**src/rtl/traffic_pkg.sv**
```systemverilog
// rtl/traffic_pkg.sv - phase encoding and duration helpers for traffic_light_ctrl
package traffic_pkg;

    typedef enum logic [1:0] {
        RED        = 2'd0,
        RED_YELLOW = 2'd1,
        GREEN      = 2'd2,
        YELLOW     = 2'd3
    } phase_t;

    function automatic phase_t next_phase(input phase_t p);
        case (p)
            RED:        return RED_YELLOW;
            RED_YELLOW: return GREEN;
            GREEN:      return YELLOW;
            default:    return RED;
        endcase
    endfunction

    // Durations are passed in so each instance can carry its own parameter set.
    function automatic int unsigned phase_dur(
        input phase_t      p,
        input int unsigned t_red,
        input int unsigned t_red_yellow,
        input int unsigned t_green,
        input int unsigned t_yellow
    );
        case (p)
            RED:        return t_red;
            RED_YELLOW: return t_red_yellow;
            GREEN:      return t_green;
            default:    return t_yellow;
        endcase
    endfunction

    function automatic bit dur_ok(input int unsigned d, input int unsigned w);
        return (d >= 1) && (d < (32'd1 << w));
    endfunction

endpackage

```
**src/rtl/traffic_light_ctrl_if.sv**
```systemverilog
// rtl/traffic_light_ctrl_if.sv - tick/request inputs and lamp outputs of the light controller
interface traffic_light_ctrl_if;
    logic       tick;
    logic       ped_req;
    logic       red;
    logic       yellow;
    logic       green;
    logic       ped_walk;
    logic [1:0] state_o;

    modport master (
        output tick, ped_req,
        input  red, yellow, green, ped_walk, state_o
    );

    modport slave (
        input  tick, ped_req,
        output red, yellow, green, ped_walk, state_o
    );
endinterface

```
**src/rtl/phase_timer.sv**
```systemverilog
// rtl/phase_timer.sv - tick-gated in-phase counter with clear/load and terminal-count flag
module phase_timer #(
    parameter int unsigned W = 4
) (
    input  logic         clk,
    input  logic         reset,
    input  logic         tick,
    input  logic         clear,
    input  logic         load,
    input  logic [W-1:0] load_val,
    input  logic [W-1:0] limit,
    output logic [W-1:0] cnt,
    output logic         done
);

    always_ff @(posedge clk) begin
        if (reset || clear) begin
            cnt <= '0;
        end else if (load) begin
            cnt <= load_val;
        end else if (tick) begin
            cnt <= cnt + W'(1);
        end
    end

    assign done = (cnt == (limit - W'(1)));

endmodule

```
**src/rtl/traffic_light_ctrl.sv**
```systemverilog
// rtl/traffic_light_ctrl.sv - Moore traffic light FSM with latched pedestrian requests
module traffic_light_ctrl
    import traffic_pkg::*;
#(
    parameter int unsigned W            = 4,
    parameter int unsigned T_RED        = 4,
    parameter int unsigned T_RED_YELLOW = 1,
    parameter int unsigned T_GREEN      = 4,
    parameter int unsigned T_GREEN_MIN  = 2,
    parameter int unsigned T_YELLOW     = 2
) (
    input logic                 clk,
    input logic                 reset,
    traffic_light_ctrl_if.slave bus
);

    localparam logic [W-1:0] GREEN_MIN_M1 = W'(T_GREEN_MIN - 1);
    localparam bit DUR_OK = dur_ok(T_RED, W) && dur_ok(T_RED_YELLOW, W) &&
                            dur_ok(T_GREEN, W) && dur_ok(T_GREEN_MIN, W) &&
                            dur_ok(T_YELLOW, W) && (T_GREEN_MIN <= T_GREEN);

    phase_t       state_q, state_d;
    logic         ped_pending_q, ped_pending_d;
    logic         walk_flag_q, walk_flag_d;
    logic [W-1:0] cnt;
    logic [W-1:0] limit;
    logic         done;
    logic         advance;
    logic         early_exit;

    assign limit = W'(phase_dur(state_q, T_RED, T_RED_YELLOW, T_GREEN, T_YELLOW));

    phase_timer #(.W(W)) u_timer (
        .clk      (clk),
        .reset    (reset),
        .tick     (bus.tick),
        .clear    (advance),
        .load     (1'b0),
        .load_val ('0),
        .limit    (limit),
        .cnt      (cnt),
        .done     (done)
    );

    always_ff @(posedge clk) begin
        if (reset) begin
            state_q       <= RED;
            ped_pending_q <= 1'b0;
            walk_flag_q   <= 1'b0;
        end else begin
            state_q       <= state_d;
            ped_pending_q <= ped_pending_d;
            walk_flag_q   <= walk_flag_d;
        end
    end

    always_comb begin
        state_d       = state_q;
        ped_pending_d = ped_pending_q;
        walk_flag_d   = walk_flag_q;
        advance       = 1'b0;
        early_exit    = (state_q == GREEN) && ped_pending_q && (cnt >= GREEN_MIN_M1);

        if (bus.tick && (done || early_exit)) begin
            advance = 1'b1;
            state_d = next_phase(state_q);
        end

        // A request seen while the current RED already shows walk is being served now.
        if (bus.ped_req && !((state_q == RED) && walk_flag_q)) begin
            ped_pending_d = 1'b1;
        end

        if (advance && (state_d == RED)) begin
            ped_pending_d = 1'b0;
            walk_flag_d   = ped_pending_q || bus.ped_req;
        end else if (advance && (state_q == RED)) begin
            walk_flag_d   = 1'b0;
        end
    end

    assign bus.red      = (state_q == RED) || (state_q == RED_YELLOW);
    assign bus.yellow   = (state_q == RED_YELLOW) || (state_q == YELLOW);
    assign bus.green    = (state_q == GREEN);
    assign bus.ped_walk = (state_q == RED) && walk_flag_q;
    assign bus.state_o  = state_q;

    always_ff @(posedge clk) begin
        assert (DUR_OK)
            else $error("traffic_light_ctrl: phase duration outside 1..2^W-1 or T_GREEN_MIN > T_GREEN");
    end

endmodule

```
**src/flat_wrapper.sv**
```systemverilog
// flat-port wrapper written by rule: the top's interface ports become plain ports
module traffic_light_ctrl_flat import traffic_pkg::*;
#(
    parameter int unsigned W            = 4,
    parameter int unsigned T_RED        = 4,
    parameter int unsigned T_RED_YELLOW = 1,
    parameter int unsigned T_GREEN      = 4,
    parameter int unsigned T_GREEN_MIN  = 2,
    parameter int unsigned T_YELLOW     = 2
)
  (clk, reset, bus_tick, bus_ped_req, bus_red, bus_yellow, bus_green, bus_ped_walk, bus_state_o);
  traffic_light_ctrl_if bus_i ();
  input logic clk;
  input logic reset;
  input wire logic [$bits(bus_i.tick)-1:0] bus_tick;
  input wire logic [$bits(bus_i.ped_req)-1:0] bus_ped_req;
  output wire logic [$bits(bus_i.red)-1:0] bus_red;
  output wire logic [$bits(bus_i.yellow)-1:0] bus_yellow;
  output wire logic [$bits(bus_i.green)-1:0] bus_green;
  output wire logic [$bits(bus_i.ped_walk)-1:0] bus_ped_walk;
  output wire logic [$bits(bus_i.state_o)-1:0] bus_state_o;
  assign bus_i.tick = bus_tick;
  assign bus_i.ped_req = bus_ped_req;
  assign bus_red = bus_i.red;
  assign bus_yellow = bus_i.yellow;
  assign bus_green = bus_i.green;
  assign bus_ped_walk = bus_i.ped_walk;
  assign bus_state_o = bus_i.state_o;
  traffic_light_ctrl #(.W(W), .T_RED(T_RED), .T_RED_YELLOW(T_RED_YELLOW), .T_GREEN(T_GREEN), .T_GREEN_MIN(T_GREEN_MIN), .T_YELLOW(T_YELLOW)) u_core (.clk(clk), .reset(reset), .bus(bus_i));
endmodule
```
**config.mk**
```make
export PLATFORM = ihp-sg13g2
export DESIGN_NAME = traffic_light_ctrl_flat
export DESIGN_NICKNAME = d
export VERILOG_FILES = /design/src/rtl/traffic_pkg.sv /design/src/rtl/traffic_light_ctrl_if.sv /design/src/rtl/phase_timer.sv /design/src/rtl/traffic_light_ctrl.sv /design/src/flat_wrapper.sv
export SDC_FILE = /design/constraint.sdc
export NUM_CORES = 1
export LEC_CHECK = 0
export BUFFER_PORTS_ARGS = -buffer_cell sg13g2_buf_2
export CORE_AREA = 24 24 87 90
export CTS_CLUSTER_DIAMETER = 60
export DETAILED_ROUTE_END_ITERATION = 6
export DIE_AREA = 0 0 111 114
export SYNTH_ARGS = -nofsm -noshare
export SYNTH_HDL_FRONTEND = slang
export SYNTH_HIERARCHICAL = 1
export SYNTH_SLANG_ARGS = --single-unit
```
**constraint.sdc**
```tcl
create_clock -name clk -period 1.5 [get_ports clk]
set_input_delay 0.15 -clock clk [delete_from_list [all_inputs] [get_ports clk]]
set_output_delay 0.15 -clock clk [all_outputs]
set_load 0.02 [all_outputs]
```
# == Word-level counts from Yosys, hierarchy flattened ==
# Cells that the tools add are included.
# word_totals
regBits,8
out_inout_bits,6
elab_cells,35
# classes
n_eq_ne,4
n_addsub,2
reduce_logical,18
muxes,6
n_lt_le_gt_ge,1
# ops
cell,n
1-bit logical AND,7
2-bit case mux with 3 select lines,1
3-bit case mux with 2 select lines,1
1-bit logical OR,5
"4-bit by 1-bit adder with 4-bit output, second input constant",1
"2-bit == test, second input constant",2
4-bit == test,1
"4-bit by 1-bit greater-or-equal comparator with 1-bit output, second input constant",1
2-bit logical NOT,2
2-bit OR reduction,2
"4-bit by 1-bit subtractor with 4-bit output, second input constant",1
1-bit two-way mux,3
"2-bit by 1-bit == test with 1-bit output, second input constant",1
2-bit two-way mux,1
2-bit nonzero test,1
1-bit logical NOT,1

# == Logic depth before layout (Yosys ltp) ==
# Gate-level depths: netlist (run 1).
# depth
word_depth,11
ltp_mapped,9
mapped_depth_nobuf,9

# == Hierarchy ==
# Netlist (run 1), hierarchy kept.
# modules_own_cells
mod,instances,area_per_inst_um2,seq_area_each_um2,cells_per_inst
phase_timer,1,533.4,196.0,37
traffic_light_ctrl,1,511.7,196.0,38

# == Worst setup path before layout (run 1) ==
# OpenSTA, ideal clock, no wires.
# synth_path
path_kind,reg-to-reg
start,"reg u_core.state_q[1], in the netlist u_core/bus.state_o[1]"
end,reg u_core.walk_flag_q
arrival_ns,1.299
setup_ns,0.115
stages_incl_launch_ff,10
period_less_slack_ns,1.415
slack_ns,0.085
cell_sequence,dfrbpq_1 -> inv_1 -> nor2_1 -> nor2b_1 -> mux2_1 -> a22oi_1 -> nor2_1 -> nand4_1 -> nor3_1 -> or2_1
# synth_via
elab_chain_len,11
# synth_lines
element,line_no,source
from (decl),traffic_light_ctrl.sv:22,"phase_t state_q, state_d;"
from (signal assigned),traffic_light_ctrl.sv:51,state_q <= state_d;
2-bit == test / 2-bit logical NOT (equally long branches),traffic_pkg.sv:28,case (p)
2-bit OR reduction (no source line),--,
3-bit case mux with 2 select lines *,traffic_pkg.sv:28,
named net u_core.limit[1],traffic_light_ctrl.sv:26,logic [W-1:0] limit;
4-bit by 1-bit subtractor with 4-bit output *,phase_timer.sv:26,assign done = (cnt == (limit - W'(1)));
4-bit == test *,phase_timer.sv:26,
named net u_core.done,traffic_light_ctrl.sv:27,logic done;
1-bit logical OR *,traffic_light_ctrl.sv:64,if (bus.tick && (done || early_exit)) begin
1-bit logical AND *,traffic_light_ctrl.sv:64,
2-bit two-way mux,traffic_light_ctrl.sv:64,
2-bit logical NOT,traffic_light_ctrl.sv:74,if (advance && (state_d == RED)) begin
1-bit logical AND,traffic_light_ctrl.sv:74,
1-bit two-way mux / 2-bit nonzero test (equally long branches),--,
to (signal assigned),traffic_light_ctrl.sv:53,walk_flag_q <= walk_flag_d;
to (decl),traffic_light_ctrl.sv:24,"logic walk_flag_q, walk_flag_d;"
# Mark *: on every way through the listed nets, which the timed path passes. The rest lies on a longest branch.
# A chain may end at the register's enable or synchronous reset.

# == Worst setup path in the final report (run 1) ==
# Same ends and word-level chain as after synthesis.

==> impl_results.md, run 1 <==
* Result of the run: completed
* Syn-to-layout area delta at 25.3%
* Setup fix buffers added after clock tree synthesis at 0
* Power per cell area at 341 nW/um2
* Via count of the first global-routing pass at 548
* Area after DPL at 1280 um2
* Sum of buffers and inverters on the critical path at 1
* Worst ir drop on vdd at 1.58 mV
* Leakage at 0.157 uW
* Clock sinks at 8
* Classification of the worst-slack hold path: in -> reg
* Mapped cell area at 1050 um2
* Die area at 12700 um2
* Distinct cell type count after synthesis at 24
* Area fraction in compound gates after synthesis at 0.0937
* Final worst-path setup slack at 0.140 ns
* Antenna-violating nets left at 0
* Highest clock rate at 735 MHz
* Simple-gate portion of the synthesized area at 0.330
* Transition at the pin with the smallest max-transition slack at 0.188 ns
* GRT overflow at 0
* Final max-slew violation count at 0
* Sequential share of the synthesized area at 0.375
* Slew headroom at 0.925
* Most frequent cells in the layout: sg13g2_tielo, sg13g2_buf_2
* Highest fanout seen on the critical path at 7
* Core region area at 3800 um2
* Wirelength, routed at 1830 um
* I/O Buffers at 9
* Hold Path Cell Cnt at 2
* Final weighted congestion in routability-driven placement at 0.464
* Hold_ws at 0.144 ns
* WP data required at 1.54 ns
* Stage delay of the slowest cell on the critical path at 0.25 ns
* Share of final-layout standard cells stronger than drive strength 1 at 0.139
* Clock skew at 0.00337 ns
* Mux contribution to synthesized area at 0.0174
* Final design instance area without fill at 1310 um2
* Path depth of the worst reg2reg path at 9
* Final critical path time including I/O delays and setup at 1.36 ns
* Setup tns final at 0 ns
* H-tree lvl count at 1
* Cell-by-cell trace of the critical path: inv_1 > nor2_1 > nor2b_1 > mux2_1 > a22oi_1 > nor2_2 > nand4_1 > nor3_1 > or2_1
* Die extent in y at 114 um
* Crit path launch type: register
* Post-detailed-route DRC marker count at 0
* HPWL after DPL at 1510 um
* Detailed-route via count at 511
* Maximum buffer depth of the clock tree at 2
* Die X at 111 um
* Starting Density at 0.275
* Root buf cell: sg13g2_buf_2
* Number of iterations in the first detailed-routing pass at 4
* Diodes inserted at 0
* DR vias/cell at 4.73
* Pins over their fanout limit at 0
* Num CTS Buffers at 3
* Most common cell after layout, fill and taps aside: sg13g2_tielo
* Worst path slowest cell: sg13g2_dfrbpq_1
* Finish-stage setup viols at 0
* Final period util at 0.907
* Hold violation total from the final report at 0
* Category of the critical setup timing path: reg -> reg
* CTS clk-pin slew, worst paths at 0.05 ns
* Dominant combinational cell family by area after synthesis: simple AND/OR/NAND/NOR gates
* Count of cell instances traversed by the critical path at 9
* Unrepaired setup endpoints after global routing: no
* Maximum number of pins on one net before global-route repair at 9
* Crit end category: register
* Overall fraction of global-route tracks in use at 0.0230
* Drt wl/cell at 16.9 um
* Worst slack after detailed placement at 0.127 ns
* Total of max-cap violations at 0
* Yosys warning count at 5
* Core Rows at 16
* Detailed router's first-iteration violation count at 39
* Tapcells inserted at 0
* Global-route wire length before repair at 3110 um
* Share of the synthesized netlist area taken by xor and xnor gates at 0.125
* Final layout net count at 114
* Flip-flop and latch count after synthesis at 8
* Critical Path AT at 1.40 ns
* I/O Pins at 10
* Antenna violations before repair at 0
* Mean area per synthesized cell at 13.9 um2
* Gate family responsible for the most delay along the worst path: simple AND/OR/NAND/NOR gates
* Utilization after layout at 0.344
* Synthesized netlist cell count at 75
* Worst-Skew Late Latency at 0.15 ns
* Clock tree from TritonCTS: built
[synth_stat cells (all sizes together)]
library cell  instances  area [um2]
nand4                 2        21.8
xor2                  1        14.5
nor3                  7        63.5
and2                  2        18.1
a21oi                 4        36.3
nor4                  1        21.8
nor2                  9        65.3
o21ai                 4        36.3
nand2                 1        7.26
mux2                  1        18.1
or2                   1        9.07
tiehi                 2        14.5
a22oi                 1        10.8
inv                   6        32.7
tielo                 1        7.26
buf                   1        7.26
xnor2                 8         116
nand3b                2        25.4
nor2b                 4        39.9
a221oi                1        14.5
dfrbpq                8         392
nand2b                6        54.4
nand3                 2        18.1
[final timing paths]
| path | start | end | slack [ns] |
|---|---|---|---|
| hold / removal | reset | u_core/ped_pending_q | 0.14 |
| hold reg to reg | u_core/ped_pending_q | u_core/ped_pending_q | 0.34 |
| setup reg to reg | u_core/bus.state_o[1] | u_core/walk_flag_q | 0.14 |
| setup / recovery | u_core/bus.state_o[1] | u_core/walk_flag_q | 0.14 |
[logic make-up after synthesis]
| group | Yosys count |
|---|---|
| simple gates | 37 |
| compound gates | 10 |
| xor+xnor | 9 |
| flops | 8 |
| buf+inv | 7 |
| other cells | 3 |
| mux | 1 |
[power breakdown]
part / switching [uW] / total, uW / internal (uW)
clock: 47.7 / 87.5 / 39.6
combinational: 24.6 / 50.4 / 25.8
sequential: 9.60 / 308 / 299
[stage by stage]
stage	cells	power, uW
final	108	446
after detailed placement	105	362
after CTS	108	451
after global placement	105	360
after global routing	108	472
after floorplan	93	348
[worst reg2reg max path, stage delays in order, from the launching register on]
cell and delay (ns):
sg13g2_dfrbpq_1 0.25, sg13g2_inv_1 0.09, sg13g2_nor2_1 0.08, sg13g2_nor2b_1 0.16
sg13g2_mux2_1 0.13, sg13g2_a22oi_1 0.08, sg13g2_nor2_2 0.10, sg13g2_nand4_1 0.14
sg13g2_nor3_1 0.12, sg13g2_or2_1 0.09
[state kept, by name, indices dropped and copies added (netlist names)]
signal	flops
u_core/u_timer/cnt	4
u_core/bus.state_o	2
u_core/ped_pending_q	1
u_core/walk_flag_q	1
[repair_timing]
action	in CTS	in global routing
resized for setup	0	1
hold buffers	0	0
endpoints found under the setup margin	0	2
[area by class of cell]
class                           instances  area [um2]
Fill cell                             265        2490
Multi-Input combinational cell         57         595
Sequential cell                         8         392
Tie cell                               21         152
Timing Repair Buffer                   13         111
Inverter                                6        32.7
Clock buffer                            3        27.2
[routing by layer]
layer / global-route usage / wire length (um)
Metal4: 0 / 12
Metal2: 0.0663 / 1150
Metal3: 0.0307 / 666
Metal5: 0 / 0
No activity file was read; power rests on OpenSTA's default activity.
==> run 2: changes to the inputs <==
CTS_CLUSTER_SIZE = 6   (was not set)
clock period = 1.15 ns   (was 1.5 ns; I/O delays follow)
==> impl_results.md, run 2 (synthesized netlist as in run 1, its figures left out) <==
* Worst path slowest cell: sg13g2_dfrbpq_2
* Drt wl/cell at 17.4 um
* Die extent in y at 114 um
* Highest clock rate at 850 MHz
* Diodes inserted at 0
* Sequential Area at 396 um2
* Die X at 111 um
* Number of placed instances, taps included at 110
* Unrepaired setup endpoints after global routing: yes
* Number of iterations in the first detailed-routing pass at 4
* Final period util at 1.02
* Final critical path time including I/O delays and setup at 1.18 ns
* Syn-to-layout area delta at 39.9%
* Finish-stage setup viols at 7
* Detailed router's first-iteration violation count at 53
* Final worst-path setup slack at -0.0270 ns
* Metal2 Routed Length at 1310 um
* I/O Buffers at 9
* Power per cell area at 411 nW/um2
* Crit end category: register
* Timing startpoint of the critical path: u_core/bus.state_o[0]
* Final weighted congestion in routability-driven placement at 0.471
* Global-route wire length before repair at 3480 um
* Via count of the first global-routing pass at 597
* FILL cells at 256
* Num CTS Buffers at 3
* Post-detailed-route DRC marker count at 0
* Clock tree from TritonCTS: built
* Maximum buffer depth of the clock tree at 2
* Transition at the pin with the smallest max-transition slack at 0.156 ns
* Tapcells inserted at 0
* GRT overflow at 0
* I/O Pins at 10
* CTS clk-pin slew, worst paths at 0.05 ns
* Hold buffer count at cts at 0
* Root buf cell: sg13g2_buf_2
* Hold Path Cell Cnt at 2
* Path depth of the worst reg2reg path at 9
* Area after DPL at 1340 um2
* Maximum number of pins on one net before global-route repair at 9
* Wirelength, routed at 2070 um
* HPWL after DPL at 1560 um
* Critical Path AT at 1.21 ns
* Hold violation total from the final report at 0
* Worst ir drop on vdd at 5.34 mV
* H-tree lvl count at 1
* Slew headroom at 0.938
* Stage delay of the slowest cell on the critical path at 0.20 ns
* Antenna violations before repair at 0
* Hold_ws at 0.130 ns
* Overall fraction of global-route tracks in use at 0.0256
* Total of max-cap violations at 0
* Most common cell after layout, fill and taps aside: sg13g2_buf_1
* Starting Density at 0.275
* Core region area at 3800 um2
* Most frequent cells in the layout: sg13g2_buf_1, sg13g2_tielo, sg13g2_buf_2, sg13g2_xnor2_1, sg13g2_tiehi
* Metal3 layer wire length in the routed design at 759 um
* WP data required at 1.18 ns
* Utilization after layout at 0.385
* Final design instance area without fill at 1460 um2
* Pins over their fanout limit at 0
* Core Rows at 16
* Layout Cells excl Fill at 119
* Failing checks: negative setup slack
* Highest fanout seen on the critical path at 4
* Worst-Skew Late Latency at 0.16 ns
* Hold Startpoint: reset
* Classification of the worst-slack hold path: in -> reg
* Die area at 12700 um2
* Category of the critical setup timing path: reg -> reg
* Antenna-violating nets left at 0
* Final layout net count at 125
* Final max-slew violation count at 0
* Share of final-layout standard cells stronger than drive strength 1 at 0.252
* Flip-flop count of the largest register after layout at 4
* Leakage at 0.150 uW
* Result of the run: finished with violations
* Clock sinks at 8
* Largest Register: u_core/u_timer/cnt
* Clock skew at 0.00219 ns
* Routed length on Metal4 at 3 um
* Capture point of the worst path: u_core/u_timer/cnt[2]
* Crit path launch type: register
* Detailed-route via count at 556
* Reg-to-Reg End: u_core/u_timer/cnt[2]
* DR vias/cell at 4.67
* Reg2Reg Setup Slack at -0.03 ns
* Worst flop-to-flop path startpoint: u_core/bus.state_o[0]
* Multi-input gate area at 651 um2
* Cell-by-cell trace of the critical path: inv_4 > xor2_1 > mux2_1 > a22oi_1 > nor2_2 > buf_1 > inv_2 > a21oi_2 > nor3_2
==> run 2: power breakdown <==
part / switching [uW] / total, uW / internal (uW)
logic: 42.6 / 82.1 / 39.5
clock network: 66.9 / 119 / 51.8
registers: 9.86 / 400 / 390
total: 119 / 601 / 481
==> run 2: how the worst min path moves through the flow <==
stage                            endpoint  slack (ns)
floorplan            u_core/ped_pending_q        0.17
global route        u_core/u_timer/cnt[0]        0.13
global placement    u_core/u_timer/cnt[0]        0.28
detailed placement  u_core/u_timer/cnt[0]        0.28
CTS                 u_core/u_timer/cnt[0]        0.12
finish              u_core/u_timer/cnt[0]        0.13
==> run 2: critical path, delay by kind of cell (launching register included) <==
family | cells | cell delay (ns)
AOI/OAI and AO/OA | 2 | 0.21
DFF | 1 | 0.20
muxes | 1 | 0.19
and+or+nand+nor | 2 | 0.16
buffers and inverters | 3 | 0.15
xor gates and xnor gates | 1 | 0.14
==> run 2: metrics by stage <==
| stage | worst slack [ns] | TNS, ns | total power (uW) |
|---|---|---|---|
| 6_report | -0.0270 | -0.148 | 601 |
| 5_1_grt | -0.142 | -0.994 | 633 |
| 4_1_cts | -0.0470 | -0.127 | 602 |
| 3_5_place_dp | -0.0510 | -0.262 | 477 |
| 3_3_place_gp | 0.0116 | 0 | 474 |
| 2_1_floorplan | -0.0208 | -0.0208 | 455 |
==> run 2: what timing repair did <==
item                       CTS  global route
gates resized for setup      5             5
setup buffers                3             3
setup endpoints to repair    8             8
pin swaps                   10             9
==> run 2: cell type report <==
| cell class | count | share of cell area |
|---|---|---|
| multi-input combinational | 57 | 0.445 |
| sequential | 8 | 0.270 |
| inverter | 6 | 0.0310 |
| timing repair buffer | 24 | 0.130 |
| tie | 21 | 0.104 |
| clock buffer | 3 | 0.0186 |
==> run 2: layer usage <==
layer | part of all wire | vias up | GRT usage
Metal4 | 0.0014 | 0 | 0
Metal1 | - | 323 | -
Metal3 | 0.37 | 2 | 0.0344
Metal5 | 0 | - | 0
Metal2 | 0.63 | 231 | 0.0737
==> run 3: changes to the inputs <==
GPL_TIMING_DRIVEN = 1   (was not set)
SYNTH_HIERARCHICAL = not set   (was 1)
==> impl_results.md, run 3 <==
* Final layout net count at 82
* Transition at the pin with the smallest max-transition slack at 0.235 ns
* Gate family responsible for the most delay along the worst path: compound AO/OA/AOI/OAI gates
* Die extent in y at 114 um
* Maximum number of pins on one net before global-route repair at 9
* Most frequent cells in the layout: sg13g2_buf_2, sg13g2_dfrbpq_1, sg13g2_tiehi, sg13g2_inv_1
* Worst-Skew Late Latency at 0.15 ns
* Clock sinks at 8
* Slew headroom at 0.906
* Unrepaired setup endpoints after global routing: no
* Yosys warning count at 1
* Highest clock rate at 989 MHz
* Clock skew at 0.00146 ns
* CTS clk-pin slew, worst paths at 0.05 ns
* WP data required at 1.19 ns
* Tapcells inserted at 0
* Stage delay of the slowest cell on the critical path at 0.24 ns
* I/O Pins at 10
* Root buf cell: sg13g2_buf_2
* Mapped cell area at 922 um2
* Diodes inserted at 0
* Antenna-violating nets left at 0
* Ys flop type: sg13g2_dfrbpq_1
* I/O Buffers at 9
* Final weighted congestion in routability-driven placement at 0.503
* Die area at 12700 um2
* Crit end category: register
* Drt wl/cell at 19.5 um
* Worst path slowest cell: sg13g2_a221oi_1
* Wirelength, routed at 1480 um
* Setup tns final at 0 ns
* Highest fanout seen on the critical path at 6
* Starting Density at 0.242
* Area after DPL at 1010 um2
* Metal3 layer wire length in the routed design at 598 um
* Share of final-layout standard cells stronger than drive strength 1 at 0.171
* Number of iterations in the first detailed-routing pass at 3
* DR vias/cell at 5.29
* Dominant cells by area after synthesis: sg13g2_dfrbpq_1, sg13g2_xnor2_1, sg13g2_and2_1
* Hold violation total from the final report at 0
* Core region area at 3800 um2
* Leading area contributor after synthesis: sg13g2_dfrbpq_1
* Fraction of post-synthesis cell area in the top cell type by area at 0.425
* Hold_ws at 0.126 ns
* Core Rows at 16
* Final critical path time including I/O delays and setup at 1.01 ns
* Distinct cell type count after synthesis at 23
* Leakage at 0.173 uW
* Crit path launch type: register
* Post-detailed-route DRC marker count at 0
* Clock tree from TritonCTS: built
* Detailed-route via count at 402
* Setup fix buffers added after clock tree synthesis at 0
* HPWL after DPL at 1250 um
* Synthesized netlist cell count at 56
* Detailed router's first-iteration violation count at 27
* Category of the critical setup timing path: reg -> reg
* Global-route wire length before repair at 2490 um
* Num CTS Buffers at 3
* Result of the run: completed
* Syn-to-layout area delta at 12.2%
* Total of max-cap violations at 0
* Antenna violations before repair at 0
* Metal2 Routed Length at 856 um
* Most frequent cell after synthesis: sg13g2_dfrbpq_1
* Mean area per synthesized cell at 16.5 um2
* Pins over their fanout limit at 0
* H-tree lvl count at 1
* Maximum buffer depth of the clock tree at 2
* Overall fraction of global-route tracks in use at 0.0182
* Sequential share of the synthesized area at 0.425
* Final design instance area without fill at 1030 um2
* Cell-by-cell trace of the critical path: buf_1 > nand2b_1 > o21ai_1 > a221oi_1 > and2_1
* Worst ir drop on vdd at 1.31 mV
* Most common cell after layout, fill and taps aside: sg13g2_buf_2
* Classification of the worst-slack hold path: in -> reg
* Critical Path AT at 1.05 ns
* Utilization after layout at 0.272
* Flip-flop and latch count after synthesis at 8
* Number of resized instances in the post-cts repair step at 0
* Largest Register: u_core.u_timer.cnt
* Sum of buffers and inverters on the critical path at 1
* Flip-flop count of the largest register after layout at 4
* Finish-stage setup viols at 0
* Final max-slew violation count at 0
* GRT overflow at 0
* Die X at 111 um
* Cell types with the highest counts after synthesis: sg13g2_dfrbpq_1, sg13g2_inv_1, sg13g2_and2_1, sg13g2_xnor2_1, sg13g2_nor2_1
* Via count of the first global-routing pass at 434
* Hold buffer count at cts at 0
* Routed length on Metal4 at 23 um
* Final period util at 0.879
* Power per cell area at 537 nW/um2
run 3: worst reg2reg max path: cells and delay by family (launching register included):
family,cells,stage delay [ns]
flops,1,0.20
buf+inv,1,0.14
simple gates,2,0.24
compound gates,2,0.32
run 3: where the power goes:
part,switching (uW),internal [uW]
clock,57.4,51.5
combinational,30.8,23.6
sequential,4.57,388
total,92.8,463
run 3: path summary, 6_finish.rpt:
path | start | endpoint | slack [ns] | cells after the start
setup / recovery | u_core.u_timer.cnt[1] | u_core.u_timer.cnt[2] | 0.14 | 5
hold / removal | reset | u_core.ped_pending_q | 0.13 | 2
setup reg to reg | u_core.u_timer.cnt[1] | u_core.u_timer.cnt[2] | 0.14 | 5
hold reg to reg | u_core.walk_flag_q | u_core.walk_flag_q | 0.31 | 2
run 3: per-layer routing:
layer   vias to the layer above  global-route usage  share of wire
Metal3                        8              0.0244           0.40
Metal4                        0                   0          0.016
Metal1                      227                   -              -
Metal2                      167              0.0521           0.58
Metal5                        -                   0              0
run 3: cell type report:
class / count / area (um2)
Clock buffer: 3 / 27.2
Fill cell: 274 / 2770
Inverter: 6 / 32.7
Multi-Input combinational cell: 38 / 414
Sequential cell: 8 / 392
Tie cell: 8 / 58.1
Timing Repair Buffer: 13 / 111
run 3: logic make-up after synthesis:
| logic type | Yosys count | share of synthesized area |
|---|---|---|
| other | 1 | 0.00787 |
| flip-flops | 8 | 0.425 |
| AND/OR/NAND/NOR | 24 | 0.252 |
| buffers and inverters | 9 | 0.118 |
| XOR/XNOR | 7 | 0.110 |
| AO/OA/AOI/OAI | 7 | 0.0866 |
run 3: stage by stage:
stage,cells,worst slack (ns),power (uW)
finish,76,0.139,556
global route,76,0.0279,580
CTS,76,0.124,560
floorplan,63,0.106,443
global placement,73,0.148,451
detailed placement,73,0.144,452
